This run uses the IHP SG13G2 PDK with a modified .lib file. The gates' delay, capacitance and power values were changed, so the results differ from those of the original IHP SG13G2. The other PDK files (.lef, .gds, wire RC) are unchanged.

==> src/rtl/edge_sync_pkg.sv <==
// Shared types and constants for the multi-channel edge synchroniser.
// Optional glitch filter is enabled by defining EDGE_SYNC_FILTER_EN.
package edge_sync_pkg;

   typedef enum logic [1:0] {
      EDGE_OFF  = 2'b00,
      EDGE_RISE = 2'b01,
      EDGE_FALL = 2'b10,
      EDGE_BOTH = 2'b11
   } edge_mode_e;

   localparam int unsigned CNT_W             = 8;
   localparam int unsigned CNT_MAX           = 255;
   localparam int unsigned FILT_W            = 8;
   localparam int unsigned DEF_CHANNELS      = 4;
   localparam int unsigned DEF_SYNC_STAGES   = 2;
   localparam int unsigned DEF_FILTER_CYCLES = 4;

   // True when the cur/prev level pair is an edge selected by mode.
   function automatic logic edge_hit(input edge_mode_e mode, input logic cur, input logic prev);
      logic hit;
      hit = 1'b0;
      case (mode)
         EDGE_RISE: hit = cur & ~prev;
         EDGE_FALL: hit = ~cur & prev;
         EDGE_BOTH: hit = cur ^ prev;
         default:   hit = 1'b0;
      endcase
      return hit;
   endfunction

endpackage

==> src/rtl/edge_sync_chan.sv <==
// One channel: synchroniser chain, optional glitch filter, edge detector.
// The glitch filter is present only when EDGE_SYNC_FILTER_EN is defined.
module edge_sync_chan
   import edge_sync_pkg::*;
#(
   parameter int unsigned SYNC_STAGES = DEF_SYNC_STAGES
`ifdef EDGE_SYNC_FILTER_EN
   ,
   parameter int unsigned FILTER_CYCLES = DEF_FILTER_CYCLES
`endif
) (
   input  logic       clk,
   input  logic       rst_n,
   input  logic       slow,
   input  logic [1:0] mode,
   input  logic       armed,
   output logic       level,
   output logic       pulse
);

   logic [SYNC_STAGES-1:0] sync_q;
   logic [SYNC_STAGES-1:0] sync_d;
   logic                   sync_s;
   logic                   level_s;
   logic                   prev_q;
   logic                   prev_d;
   logic                   pulse_q;
   logic                   pulse_d;

   // Shift the asynchronous level into the synchroniser chain.
   always_comb begin
      sync_d = {sync_q[SYNC_STAGES-2:0], slow};
   end

   assign sync_s = sync_q[SYNC_STAGES-1];

`ifdef EDGE_SYNC_FILTER_EN
   logic [FILT_W-1:0] fcnt_q;
   logic [FILT_W-1:0] fcnt_d;
   logic              level_q;
   logic              level_d;

   // Accept a new level only after it has persisted for FILTER_CYCLES edges.
   always_comb begin
      fcnt_d  = '0;
      level_d = level_q;
      if (sync_s != level_q) begin
         if (fcnt_q == FILT_W'(FILTER_CYCLES - 1)) begin
            level_d = sync_s;
            fcnt_d  = '0;
         end else begin
            fcnt_d = fcnt_q + FILT_W'(1);
         end
      end
   end

   // Filter state registers.
   always_ff @(posedge clk) begin
      if (!rst_n) begin
         fcnt_q  <= '0;
         level_q <= 1'b0;
      end else begin
         fcnt_q  <= fcnt_d;
         level_q <= level_d;
      end
   end

   assign level_s = level_q;
`else
   assign level_s = sync_s;
`endif

   // Edge detection against the previous level; suppressed until warmed up.
   always_comb begin
      prev_d  = level_s;
      pulse_d = armed & edge_hit(edge_mode_e'(mode), level_s, prev_q);
   end

   // Synchroniser, history and strobe registers.
   always_ff @(posedge clk) begin
      if (!rst_n) begin
         sync_q  <= '0;
         prev_q  <= 1'b0;
         pulse_q <= 1'b0;
      end else begin
         sync_q  <= sync_d;
         prev_q  <= prev_d;
         pulse_q <= pulse_d;
      end
   end

   assign level = level_s;
   assign pulse = pulse_q;

endmodule

==> src/rtl/edge_sync_multi.sv <==
// Multi-channel asynchronous level synchroniser with per-channel edge strobes,
// post-reset warm-up and a saturating event counter.
// Define EDGE_SYNC_FILTER_EN to add a per-channel glitch filter.
module edge_sync_multi
   import edge_sync_pkg::*;
#(
   parameter int unsigned CHANNELS      = DEF_CHANNELS,
   parameter int unsigned SYNC_STAGES   = DEF_SYNC_STAGES,
   parameter int unsigned FILTER_CYCLES = DEF_FILTER_CYCLES
) (
   input  logic                  FAST,
   input  logic                  RST_N,
   input  logic [CHANNELS-1:0]   SLOW,
   input  logic [2*CHANNELS-1:0] MODE,
   input  logic                  CLR,
   output logic [CHANNELS-1:0]   LEVEL,
   output logic [CHANNELS-1:0]   PULSE,
   output logic                  ARMED,
   output logic [CNT_W-1:0]      EVENT_CNT
);

`ifdef EDGE_SYNC_FILTER_EN
   localparam bit FILT_ON = 1'b1;
`else
   localparam bit FILT_ON = 1'b0;
`endif

   // Warm-up covers the time for a level held across reset to reach the detector.
   localparam int unsigned ARM_CYCLES = SYNC_STAGES + 1 + (FILT_ON ? FILTER_CYCLES : 0);
   localparam int unsigned ARM_W      = $clog2(ARM_CYCLES + 1);
   localparam int unsigned SUM_W      = CNT_W + 1;

   logic [ARM_W-1:0]    arm_cnt_q;
   logic [ARM_W-1:0]    arm_cnt_d;
   logic                armed_q;
   logic                armed_d;
   logic [CNT_W-1:0]    event_cnt_q;
   logic [CNT_W-1:0]    event_cnt_d;
   logic [SUM_W-1:0]    sum;
   logic [CHANNELS-1:0] pulse_w;

   // Per-channel synchroniser and edge detector.
   for (genvar g = 0; g < CHANNELS; g++) begin : g_chan
      edge_sync_chan #(
         .SYNC_STAGES   (SYNC_STAGES)
`ifdef EDGE_SYNC_FILTER_EN
         ,
         .FILTER_CYCLES (FILTER_CYCLES)
`endif
      ) u_chan (
         .clk   (FAST),
         .rst_n (RST_N),
         .slow  (SLOW[g]),
         .mode  (MODE[2*g +: 2]),
         .armed (armed_q),
         .level (LEVEL[g]),
         .pulse (pulse_w[g])
      );
   end

   // Count edges after reset release, then hold ARMED until the next reset.
   always_comb begin
      arm_cnt_d = arm_cnt_q;
      armed_d   = armed_q;
      if (!armed_q) begin
         if (arm_cnt_q == ARM_W'(ARM_CYCLES - 1)) begin
            armed_d = 1'b1;
         end else begin
            arm_cnt_d = arm_cnt_q + ARM_W'(1);
         end
      end
   end

   // Accumulate strobes with saturation; CLR overrides same-cycle strobes.
   always_comb begin
      sum = SUM_W'(event_cnt_q);
      for (int unsigned i = 0; i < CHANNELS; i++) begin
         sum = sum + SUM_W'(pulse_w[i]);
      end
      event_cnt_d = event_cnt_q;
      if (CLR) begin
         event_cnt_d = '0;
      end else if (armed_q) begin
         event_cnt_d = (sum > SUM_W'(CNT_MAX)) ? CNT_W'(CNT_MAX) : sum[CNT_W-1:0];
      end
   end

   // Warm-up and event counter registers.
   always_ff @(posedge FAST) begin
      if (!RST_N) begin
         arm_cnt_q   <= '0;
         armed_q     <= 1'b0;
         event_cnt_q <= '0;
      end else begin
         arm_cnt_q   <= arm_cnt_d;
         armed_q     <= armed_d;
         event_cnt_q <= event_cnt_d;
      end
   end

   assign PULSE     = pulse_w;
   assign ARMED     = armed_q;
   assign EVENT_CNT = event_cnt_q;

endmodule

==> config.mk <==
export PLATFORM = ihp-sg13g2
export DESIGN_NAME = edge_sync_multi
export DESIGN_NICKNAME = d
export VERILOG_FILES = /design/src/rtl/edge_sync_pkg.sv /design/src/rtl/edge_sync_chan.sv /design/src/rtl/edge_sync_multi.sv
export SDC_FILE = /design/constraint.sdc
export NUM_CORES = 1
export LEC_CHECK = 0
export ABC_AREA = 1
export BUFFER_PORTS_ARGS = -buffer_cell sg13g2_buf_1
export CAP_MARGIN = 20
export CORE_MARGIN = 24
export CORE_UTILIZATION = 54
export CTS_BUF_LIST = sg13g2_buf_2
export DETAILED_ROUTE_END_ITERATION = 6
export LIB_FILES = /design/modified/sg13g2_stdcell_typ_1p20V_25C.lib
export MAX_ROUTING_LAYER = Metal4
export PLACE_DENSITY = 0.82
export SETUP_SLACK_MARGIN = 0.3
export SLEW_MARGIN = 0
export SYNTH_ARGS = -nofsm -noshare
export SYNTH_HDL_FRONTEND = slang
export SYNTH_SLANG_ARGS = --single-unit
==> constraint.sdc <==
create_clock -name FAST -period 1.5 [get_ports FAST]
set_input_delay 0.15 -clock FAST [delete_from_list [all_inputs] [get_ports FAST]]
set_output_delay 0.15 -clock FAST [all_outputs]
set_load 0.01 [all_outputs]
==> ihp-sg13g2_excerpts/config.mk <==
# Some lines of ihp-sg13g2/config.mk
# The design's config.mk overrides what is set with ?=.
export DONT_USE_CELLS += \
sg13g2_lgcp_1 \
sg13g2_sighold \
sg13g2_slgcp_1 \
sg13g2_dfrbp_2
export MIN_ROUTING_LAYER    ?= Metal2
export MAX_ROUTING_LAYER    ?= Metal5
==> ihp-sg13g2_excerpts/tech.lef <==
# Some lines of ihp-sg13g2/lef/sg13g2_tech.lef
LAYER Metal1
  TYPE ROUTING ;
  DIRECTION HORIZONTAL ;
  PITCH 0.42 ;
  WIDTH 0.16 ;
END Metal1
LAYER Metal2
  TYPE ROUTING ;
  DIRECTION VERTICAL ;
  PITCH 0.48 ;
  WIDTH 0.20 ;
END Metal2
LAYER Metal3
  TYPE ROUTING ;
  DIRECTION HORIZONTAL ;
  PITCH 0.42 ;
  WIDTH 0.20 ;
END Metal3
LAYER Metal4
  TYPE ROUTING ;
  DIRECTION VERTICAL ;
  PITCH 0.48 ;
  WIDTH 0.20 ;
END Metal4
LAYER Metal5
  TYPE ROUTING ;
  DIRECTION HORIZONTAL ;
  PITCH 0.42 ;
  WIDTH 0.20 ;
END Metal5
# Some lines of ihp-sg13g2/lef/sg13g2_stdcell.lef
SITE CoreSite
  CLASS CORE ;
  SIZE 0.48 BY 3.78 ;
END CoreSite
==> ihp-sg13g2_excerpts/setRC.tcl <==
# Some lines of ihp-sg13g2/setRC.tcl
# Resistance in kohm and capacitance in pF, per um of wire. Final timing uses extracted values instead.
set_layer_rc -layer Metal2 -resistance 2.53519E-03 -capacitance 1.69121E-04
set_layer_rc -layer Metal3 -resistance 1.54329E-03 -capacitance 1.82832E-04
set_layer_rc -layer Metal4 -resistance 6.31424E-04 -capacitance 1.66454E-04
set_layer_rc -layer Metal5 -resistance 6.84051E-04 -capacitance 8.57431E-05
set_wire_rc -signal -resistance 2.07259E-03 -capacitance 1.73072E-04
set_wire_rc -clock -resistance 2.48603E-03 -capacitance 1.44812E-04
==> ihp-sg13g2_excerpts/modified/cells.lib <==
/* Modified .lib (not the original IHP SG13G2 values) */
/* Excerpt of the modified library that the flow read. Cells: for some kinds of gate, the type with
   the most total area after synthesis. It also covers part of the worst setup path after synthesis.
   Delay tables are given for some arcs of that path, cut to the rows and columns near its slews and
   loads. Further tables are examples, with their first few index points only. Everything else is
   left out. */
/* /design/modified/sg13g2_stdcell_typ_1p20V_25C.lib (modified) */
library (sg13g2_stdcell_typ_1p20V_25C) {
  delay_model : table_lookup;
  capacitive_load_unit (1,pf);
  leakage_power_unit : "1pW";
  time_unit : "1ns";
  voltage_unit : "1V";
  nom_voltage : 1.2;
  power_lut_template (POWER_7x7ds1) {
    variable_1 : input_transition_time;
    variable_2 : total_output_net_capacitance;
  }
  lu_table_template (TIMING_DELAY_7x7ds1) {
    variable_1 : input_net_transition;
    variable_2 : total_output_net_capacitance;
  }
  power_lut_template (passive_POWER_7x1ds1) {
    variable_1 : input_transition_time;
  }
  cell (sg13g2_a21oi_1) {
    area : 9.072;
    cell_leakage_power : 183.163;
    pin (Y) {
      direction : "output";
      function : "!((A1*A2)+B1)";
      max_capacitance : 0.3;
      timing () {
        related_pin : "A1";
        timing_sense : negative_unate;
        timing_type : combinational;
        cell_rise (TIMING_DELAY_7x7ds1) {
          index_1 ("0.0186, 0.0966, 0.174");
          index_2 ("0.001, 0.0234");
          values ( \
            "0.0614524, 0.234101", \
            "0.0951686, 0.276622", \
            "0.113625, 0.312372" \
          );
        }
      }
    }
    pin (A1) {
      direction : "input";
      capacitance : 0.00256183;
    }
    pin (A2) {
      direction : "input";
      capacitance : 0.00259207;
    }
    pin (B1) {
      direction : "input";
      capacitance : 0.00244655;
    }
  }
  cell (sg13g2_and2_1) {
    area : 9.072;
    cell_leakage_power : 207.791;
    pin (X) {
      direction : "output";
      function : "(A*B)";
      max_capacitance : 0.3;
      timing () {
        related_pin : "A";
        timing_sense : positive_unate;
        timing_type : combinational;
        cell_rise (TIMING_DELAY_7x7ds1) {
          index_1 ("0.0186, 0.0966");
          index_2 ("0.001, 0.0234, 0.039");
          values ( \
            "0.052375, 0.106715, 0.14124", \
            "0.0778049, 0.132914, 0.167379" \
          );
        }
      }
      internal_power () {
        related_pin : "B";
        rise_power (POWER_7x7ds1) {
          index_1 ("0.0186, 0.0966, 0.174");
          index_2 ("0.001, 0.0234");
          values ( \
            "0.00468831, 0.00492977", \
            "0.00454039, 0.00475655", \
            "0.00451345, 0.00469363" \
          );
        }
      }
    }
    pin (A) {
      direction : "input";
      capacitance : 0.00294937;
    }
    pin (B) {
      direction : "input";
      capacitance : 0.0029419;
    }
  }
  cell (sg13g2_buf_1) {
    area : 7.2576;
    cell_leakage_power : 258.142;
    pin (X) {
      direction : "output";
      function : "A";
      max_capacitance : 0.3;
      timing () {
        related_pin : "A";
        timing_sense : positive_unate;
        timing_type : combinational;
        cell_rise (TIMING_DELAY_7x7ds1) {
          index_1 ("0.0186, 0.0966");
          index_2 ("0.001, 0.0234, 0.039");
          values ( \
            "0.0477129, 0.110702, 0.152535", \
            "0.0796553, 0.143259, 0.18516" \
          );
        }
      }
    }
    pin (A) {
      direction : "input";
      capacitance : 0.00242183;
    }
  }
  cell (sg13g2_dfrbpq_1) {
    area : 48.9888;
    cell_leakage_power : 837.246;
    pin (Q) {
      direction : "output";
      function : "IQ";
      max_capacitance : 0.3;
      timing () {
        related_pin : "CLK";
        timing_sense : non_unate;
        timing_type : rising_edge;
        cell_rise (TIMING_DELAY_7x7ds1) {
          index_1 ("0.0186, 0.0966, 0.174");
          index_2 ("0.001, 0.0234");
          values ( \
            "0.192264, 0.272514", \
            "0.238476, 0.319433", \
            "0.270049, 0.350857" \
          );
        }
      }
    }
    pin (CLK) {
      direction : "input";
      capacitance : 0.00285277;
      internal_power () {
        rise_power (passive_POWER_7x1ds1) {
          index_1 ("0.0186, 0.0966, 0.174");
          values ( \
            "0.00673855, 0.0065029, 0.00651901" \
          );
        }
      }
    }
    pin (D) {
      direction : "input";
      capacitance : 0.00146221;
    }
    pin (RESET_B) {
      direction : "input";
      capacitance : 0.00523926;
    }
    ff (IQ,IQN) {
      clear : "RESET_B'";
      clocked_on : "CLK";
      next_state : "D";
    }
  }
  cell (sg13g2_inv_1) {
    area : 5.4432;
    cell_leakage_power : 173.259;
    pin (Y) {
      direction : "output";
      function : "!(A)";
      max_capacitance : 0.3;
      timing () {
        related_pin : "A";
        timing_sense : negative_unate;
        timing_type : combinational;
        cell_rise (TIMING_DELAY_7x7ds1) {
          index_1 ("0.0186, 0.0966");
          index_2 ("0.001, 0.0234");
          values ( \
            "0.0189195, 0.0781051", \
            "0.0366467, 0.117189" \
          );
        }
      }
    }
    pin (A) {
      direction : "input";
      capacitance : 0.00309685;
    }
  }
  cell (sg13g2_nand2_2) {
    area : 10.8864;
    pin (Y) {
      direction : "output";
      function : "!(A*B)";
      max_capacitance : 0.6;
      timing () {
        related_pin : "A";
        timing_sense : negative_unate;
        timing_type : combinational;
        cell_fall (TIMING_DELAY_7x7ds1) {
          index_1 ("0.0966, 0.174");
          index_2 ("0.001, 0.0468");
          values ( \
            "0.0481776, 0.168186", \
            "0.0598548, 0.203785" \
          );
        }
      }
    }
    pin (A) {
      direction : "input";
      capacitance : 0.00570345;
    }
    pin (B) {
      direction : "input";
      capacitance : 0.00582739;
    }
  }
  cell (sg13g2_nand2b_1) {
    area : 9.072;
    cell_leakage_power : 231.512;
    pin (Y) {
      direction : "output";
      function : "!(!A_N*B)";
      max_capacitance : 0.3;
    }
    pin (A_N) {
      direction : "input";
      capacitance : 0.00228702;
    }
    pin (B) {
      direction : "input";
      capacitance : 0.00308588;
    }
  }
  cell (sg13g2_nor2_1) {
    area : 7.2576;
    cell_leakage_power : 173.31;
    pin (Y) {
      direction : "output";
      function : "!(A+B)";
      max_capacitance : 0.3;
    }
    pin (A) {
      direction : "input";
      capacitance : 0.00310149;
    }
    pin (B) {
      direction : "input";
      capacitance : 0.00297744;
    }
  }
  cell (sg13g2_nor2b_2) {
    area : 12.7008;
    pin (Y) {
      direction : "output";
      function : "!(A+!B_N)";
      max_capacitance : 0.6;
      timing () {
        related_pin : "A";
        timing_sense : negative_unate;
        timing_type : combinational;
        cell_fall (TIMING_DELAY_7x7ds1) {
          index_1 ("0.0186, 0.0966");
          index_2 ("0.001, 0.0468");
          values ( \
            "0.0238621, 0.0906922", \
            "0.0467616, 0.14567" \
          );
        }
      }
    }
    pin (A) {
      direction : "input";
      capacitance : 0.00578508;
    }
    pin (B_N) {
      direction : "input";
      capacitance : 0.00273408;
    }
  }
  cell (sg13g2_o21ai_1) {
    area : 9.072;
    cell_leakage_power : 321.666;
    pin (Y) {
      direction : "output";
      function : "!((A1+A2)*B1)";
      max_capacitance : 0.3;
      timing () {
        related_pin : "A2";
        timing_sense : negative_unate;
        timing_type : combinational;
        cell_rise (TIMING_DELAY_7x7ds1) {
          index_1 ("0.0186, 0.0966, 0.174");
          index_2 ("0.001, 0.0234, 0.039");
          values ( \
            "0.0473719, 0.175255, 0.262226", \
            "0.0711969, 0.204114, 0.29137", \
            "0.087919, 0.232304, 0.319915" \
          );
        }
      }
      internal_power () {
        related_pin : "B1";
        rise_power (POWER_7x7ds1) {
          index_1 ("0.0186, 0.0966, 0.174");
          index_2 ("0.001, 0.0234, 0.039");
          values ( \
            "0.00157079, 0.00204713, 0.00204006", \
            "0.00142854, 0.00182821, 0.00186435", \
            "0.00156606, 0.00169404, 0.00182051" \
          );
        }
      }
    }
    pin (A1) {
      direction : "input";
      capacitance : 0.00330412;
    }
    pin (A2) {
      direction : "input";
      capacitance : 0.00327379;
    }
    pin (B1) {
      direction : "input";
      capacitance : 0.00314544;
    }
  }
  cell (sg13g2_tiehi) {
    area : 7.2576;
    cell_leakage_power : 114.39;
    pin (L_HI) {
      direction : "output";
      function : "1";
    }
  }
  cell (sg13g2_xnor2_1) {
    area : 14.5152;
    cell_leakage_power : 372.005;
    pin (Y) {
      direction : "output";
      function : "!(A^B)";
      max_capacitance : 0.3;
      timing () {
        related_pin : "B";
        timing_sense : non_unate;
        timing_type : combinational;
        cell_rise (TIMING_DELAY_7x7ds1) {
          index_1 ("0.0186, 0.0966, 0.174");
          index_2 ("0.001, 0.0234");
          values ( \
            "0.040069, 0.153178", \
            "0.0641232, 0.18379", \
            "0.079209, 0.212922" \
          );
        }
      }
    }
    pin (A) {
      direction : "input";
      capacitance : 0.00494718;
    }
    pin (B) {
      direction : "input";
      capacitance : 0.00447771;
    }
  }
}
(results with the modified .lib)
=== Yosys cells after proc, flatten, opt, wreduce, memory -nomap -nowiden ===
Index checks and enable logic that the tools add are counted.

* $add $sub $neg: 5
* $lt $le $gt $ge: 1
* Equality and inequality tests: 13
* Multiplexer cells: 7
* Bitwise operators: 27
* Reduce and logical (&&, ||, !) cells: 2

{| class="wikitable"
|+ Operators by type and width
! cell !! count
|-
| $add A9 B1 Y9 || 3
|-
| $eq A2 B2 Y1 const B || 9
|-
| $and A1 B1 Y1 || 12
|-
| $pmux W1 S3 || 4
|-
| $not A1 Y1 || 11
|-
| $add A8 B1 Y9 || 1
|-
| $gt A9 B8 Y1 const B || 1
|-
| $eq A2 B1 Y1 const B || 4
|-
| $mux W8 || 1
|-
| $xor A1 B1 Y1 || 4
|-
| $add A2 B1 Y2 const B || 1
|-
| $mux W1 || 2
|-
| $reduce_and A2 Y1 || 1
|-
| $reduce_or A2 Y1 || 1
|}

* Flip-flop bits (word level): 27
* Output and inout port bits: 17
* Logic and storage cells: 70

=== Depth between registers and ports, before layout ===
* Depth after elaboration: 6
* Depth in mapped cells: 12
* Gate-level depth less buffers: 12

=== Modules after synthesis ===
Synthesis repeated with hierarchy kept, for this count alone.

* Cells, all modules: 147
* Area total of the unflattened synthesis: 2355.1 sq um

{| class="wikitable"
|+ By module, submodules not included
! module !! times used !! cells each !! area an instance (sq um) !! seq. area each (sq um)
|-
| edge_sync_chan || 4 || 17 || 306.6 || 196.0
|-
| edge_sync_multi || 1 || 79 || 1128.6 || 538.9
|}

=== Worst setup path before layout ===
No wires, ideal clock.

* Kind: flip-flop to flip-flop
* From: reg event_cnt_q[0] (netlist: EVENT_CNT[0])
* To: reg event_cnt_q[0] (netlist: EVENT_CNT[0])
* Setup time: 159 ps
* Arrival: 1157 ps
* Data required time: 1341 ps
* Slack: 184 ps
* Cell stages (with the launch flop): 12
* Cells stage by stage: dfrbpq_1 xnor2_1 xnor2_1 nor2b_2 o21ai_1 nand2_2 nand2_2 and2_1 nand3_1 inv_1 nand3_1 a21oi_1

* Word-level cells in the longest chain between the ends: 6

{| class="wikitable"
|+ Ends and longest elaborated chain
! item !! RTL line !! text
|-
| start, declared || edge_sync_multi.sv:37 || <nowiki>logic [CNT_W-1:0] event_cnt_q;</nowiki>
|-
| start signal, assigned || edge_sync_multi.sv:97 || <nowiki>event_cnt_q <= event_cnt_d;</nowiki>
|-
| $add A8 B1 Y9 * || edge_sync_multi.sv:78 || <nowiki>sum = sum + SUM_W'(pulse_w[i]);</nowiki>
|-
| $add A9 B1 Y9 * (3 in a row) || edge_sync_multi.sv:78 ||
|-
| $gt A9 B8 Y1 || edge_sync_multi.sv:84 || <nowiki>event_cnt_d = (sum > SUM_W'(CNT_MAX)) ? CNT_W'(CNT_MAX) : sum[CNT_W-1:0];</nowiki>
|-
| $mux W8 * || edge_sync_multi.sv:84 ||
|}

Every way passes the cells marked *; elsewhere a longest branch is shown, timed or not.
A chain may end at the register's enable or synchronous reset.

=== Final worst setup path ===
* From: reg event_cnt_q[0] (netlist: EVENT_CNT[0])
* To: reg event_cnt_q[1] (netlist: EVENT_CNT[1])

Same word-level chain as after synthesis.

=== Use of the excerpt's cells after synthesis ===
{| class="wikitable"
|+ Instances and area
! cell type !! count !! area of all instances (sq um)
|-
| dfrbpq_1 || 27 || 1322.7
|-
| and2_1 || 14 || 127.0
|-
| o21ai_1 || 11 || 99.8
|-
| inv_1 || 16 || 87.1
|-
| a21oi_1 || 9 || 81.6
|-
| xnor2_1 || 5 || 72.6
|-
| buf_1 || 9 || 65.3
|-
| nor2_1 || 9 || 65.3
|-
| nand2b_1 || 7 || 63.5
|-
| nand2_2 || 2 || 21.8
|-
| nor2b_2 || 1 || 12.7
|-
| tiehi || 1 || 7.3
|-
| other types (7) || 23 || 215.9
|-
| total || 134 || 2242.6
|}

=== Worst setup path after synthesis, arc by arc ===
No wires, ideal clock.

* Kind: flip-flop to flip-flop
* Clock arrival at the launching flip-flop: 0.0000 ns

{| class="wikitable"
|+ Arcs
! cell type !! arc !! edge in and out !! input transition (ns) !! fanout !! load (pF) !! cell delay (ns) !! output arrival (ns)
|-
| dfrbpq_1 || CLK to Q || rise to rise || 0.0000 || 4 || 0.0203 || 0.2502 || 0.2502
|-
| xnor2_1 || A to Y || rise to rise || 0.1121 || 2 || 0.0080 || 0.1102 || 0.3604
|-
| xnor2_1 || B to Y || rise to rise || 0.0867 || 2 || 0.0089 || 0.1032 || 0.4635
|-
| nor2b_2 || A to Y || rise to fall || 0.0945 || 2 || 0.0054 || 0.0554 || 0.5190
|-
| o21ai_1 || A2 to Y || fall to rise || 0.0360 || 2 || 0.0103 || 0.1062 || 0.6252
|-
| nand2_2 || A to Y || rise to fall || 0.1117 || 1 || 0.0056 || 0.0630 || 0.6882
|-
| nand2_2 || A to Y || fall to rise || 0.0453 || 3 || 0.0084 || 0.0385 || 0.7267
|-
| and2_1 || A to X || rise to rise || 0.0371 || 2 || 0.0060 || 0.0705 || 0.7972
|-
| nand3_1 || A to Y || rise to fall || 0.0313 || 2 || 0.0059 || 0.0776 || 0.8748
|-
| inv_1 || A to Y || fall to rise || 0.0823 || 2 || 0.0060 || 0.0504 || 0.9252
|-
| nand3_1 || A to Y || rise to fall || 0.0410 || 5 || 0.0129 || 0.1243 || 1.0494
|-
| a21oi_1 || A1 to Y || fall to rise || 0.1335 || 1 || 0.0014 || 0.1078 || 1.1573
|}

* Arrival: 1.1573 ns
* Data required time: 1.3409 ns
* Slack: 0.1837 ns

(results with the modified .lib)
==> impl_metrics.env <==
export IMPL_seq_area_frac_synth_pct=59.0
export IMPL_clk_pin_slew_ns=0.07
export IMPL_synth_cell_types=19
export IMPL_p_per_area_nw_per_um2=337
export IMPL_final_common_cell="buf_1"
export IMPL_die_area_sq_um=12600
export IMPL_setup_slack_ns=0.00276
export IMPL_dr_total_vias=930
export IMPL_dr_pass1_iters=4
export IMPL_cts_tree="built"
export IMPL_wl_per_cell_um=20.0
export IMPL_slew_headroom_pct=92.0
export IMPL_period_share_pct=99.8
export IMPL_layoutNonFillerInstCount=198
export IMPL_hold_depth=2
export IMPL_num_rows=16
export IMPL_drc=0
export IMPL_hold_viol_final=0
export IMPL_grt_max_degree=9
export IMPL_crit_fanout=5
export IMPL_total_power_uw=933
export IMPL_holdWs_ns=0.0910
export IMPL_drive_above_1_share_pct=10.1
export IMPL_min_path_type="in2reg"
export IMPL_hpwl_mm=3.06
export IMPL_final_max_slew_violation_count=0
export IMPL_numCtsBuffers=5
export IMPL_outcome="complete, no violations"
export IMPL_max_cap_viol_count=0
export IMPL_die_h_um=112
export IMPL_grt_pass1_vias=990
export IMPL_drt_vias_per_instance=4.70
export IMPL_rr_worst_depth=12
export IMPL_antenna_found_initial=0
export IMPL_ant_nets=0
export IMPL_core_area_sq_um=3890
export IMPL_grtUsageTotal_pct=6.50
export IMPL_rsz0062_at_grt="yes"
export IMPL_critPathArrivalTime_ns=1.53
export IMPL_ys_ff_latch=27
export IMPL_wl_metal2_mm=2.52
export IMPL_metal3_length_mm=1.37
export IMPL_path_class="reg2reg"
export IMPL_clock_fmax_ghz=0.668
export IMPL_taps=0
export IMPL_route_final_wire_length_mm=3.96
export IMPL_dr_first_iter_drc_count=40
export IMPL_fin_crit_ns=1.50
export IMPL_clock_sinks=27
export IMPL_dpl_worst_slack_ns=-0.0397
export IMPL_die_w_um=112
export IMPL_place_inst=183
export IMPL_n_fill_cell=186
export IMPL_grt_pass1_wl_mm=6.32
export IMPL_cts_path_max_buffers=2
export IMPL_tightest_slew_ns=0.200
export IMPL_insertion_delay_ns=0.19
export IMPL_layout_common_cells="40 x buf_1, 27 x tiehi, 25 x dfrbpq_1"
export IMPL_wl_metal4_um=73
export IMPL_area_growth_pct=23.5
export IMPL_netlist_area_sq_um=2240
export IMPL_netlist_instances=134
export IMPL_final_nets=214
export IMPL_cts_root_buf="buf_2"
export IMPL_gp_congestion=0.629
export IMPL_grt_remaining_overflow=0
export IMPL_diodes=0
export IMPL_setup_violations=0
export IMPL_start_kind="register"
export IMPL_initial_core_util_pct=57.6
export IMPL_clock_skew_ns=0.00811
export IMPL_htree_levels=2
export IMPL_end_kind="register"
export IMPL_fanout_violations=0
export IMPL_syn_avg_cell_area_sq_um=16.7
export IMPL_ios=32
export IMPL_postCtsHoldBufs=0
export IMPL_power_leakage_nw=161
export IMPL_peakVddDrop_v=0.00382
export IMPL_required_ns=1.54
export IMPL_yosysWarnings=1
export IMPL_portBuffers=31
[power breakdown]
group	total [mW]	switching (mW)	internal (mW)
clock network	0.189	0.138	0.0513
logic	0.104	0.0705	0.0338
registers	0.640	0.0177	0.622
total	0.933	0.226	0.707
[repair_timing]
| action | in CTS | in global routing |
|---|---|---|
| setup buffers | 8 | 1 |
| pin swaps | 4 | 3 |
| endpoints found under the setup margin | 8 | 8 |
| gates resized for setup | 9 | 0 |
[logic make-up after synthesis]
| kind of cell | Yosys count | share of synthesized area (%) |
|---|---|---|
| flip-flops | 27 | 59.0 |
| AND/OR/NAND/NOR | 51 | 19.7 |
| AO/OA/AOI/OAI | 20 | 8.09 |
| other | 1 | 0.324 |
| XOR/XNOR | 9 | 5.83 |
| buffers and inverters | 26 | 7.12 |
[sequential cells by signal, indices dropped and copies added (netlist names)]
name / flops
ARMED: 1
g_chan.u_chan.prev_q: 4
EVENT_CNT: 8
g_chan.u_chan.pulse: 4
g_chan.u_chan.sync_q: 8
arm_cnt_q: 2
[layer usage]
| layer | global-route usage (%) | part of all wire, % |
|---|---|---|
| Metal2 | 14.1 | 64 |
| Metal4 | 0.0759 | 1.8 |
| Metal5 | - | 0 |
| Metal3 | 5.63 | 35 |
[critical path: stages (launching register included)]
cell and delay, ns:
dfrbpq_2 0.26, xnor2_1 0.12, xnor2_1 0.13, nor2b_2 0.08, o21ai_1 0.12, nand2_2 0.07
nand2_2 0.04, and2_1 0.08, nand3_1 0.09, inv_1 0.06, nand3_1 0.09, buf_4 0.11
a21oi_2 0.08
[stage by stage]
step                setup TNS (ns)  cell area (sq um)  util (%)
detailed placement          -0.168               2600      66.8
floorplan                        0               2430         -
global placement                 0               2600      66.8
finish                           0               2770      71.2
CTS                              0               2760      71.0
global route                -0.667               2770      71.2
[final timing paths]
| path | slack (ns) | from | to |
|---|---|---|---|
| worst min-delay path | 0.09 | SLOW[0] | g_chan[0].u_chan.sync_q[0] |
| worst min register to register | 0.30 | g_chan[2].u_chan.sync_q[0] | g_chan[2].u_chan.sync_q[1] |
| worst max-delay path | 0.003 | EVENT_CNT[0] | EVENT_CNT[1] |
| worst max register to register | 0.003 | EVENT_CNT[0] | EVENT_CNT[1] |
[synthesized netlist by cell type (all sizes together)]
cell type,count,area [sq um]
dfrbpq,27,1320
inv,17,94.3
and2,14,127
o21ai,11,99.8
nand2,10,79.8
a21oi,9,81.6
buf,9,65.3
nor2,9,65.3
nand2b,7,63.5
nand3,7,63.5
xnor2,5,72.6
xor2,4,58.1
nor2b,2,21.8
nand4,1,10.9
nor3,1,9.07
tiehi,1,7.26
[cell type report]
| type | instances | area [sq um] | area share, % |
|---|---|---|---|
| clock buffer | 5 | 45.4 | 1.64 |
| clock inverter | 1 | 5.44 | 0.197 |
| inverter | 17 | 94.3 | 3.41 |
| multi-input combinational | 80 | 797 | 28.8 |
| sequential | 27 | 1330 | 47.9 |
| tie | 27 | 196 | 7.08 |
| timing repair buffer | 41 | 305 | 11.0 |
(Power assumes the default switching activity.)
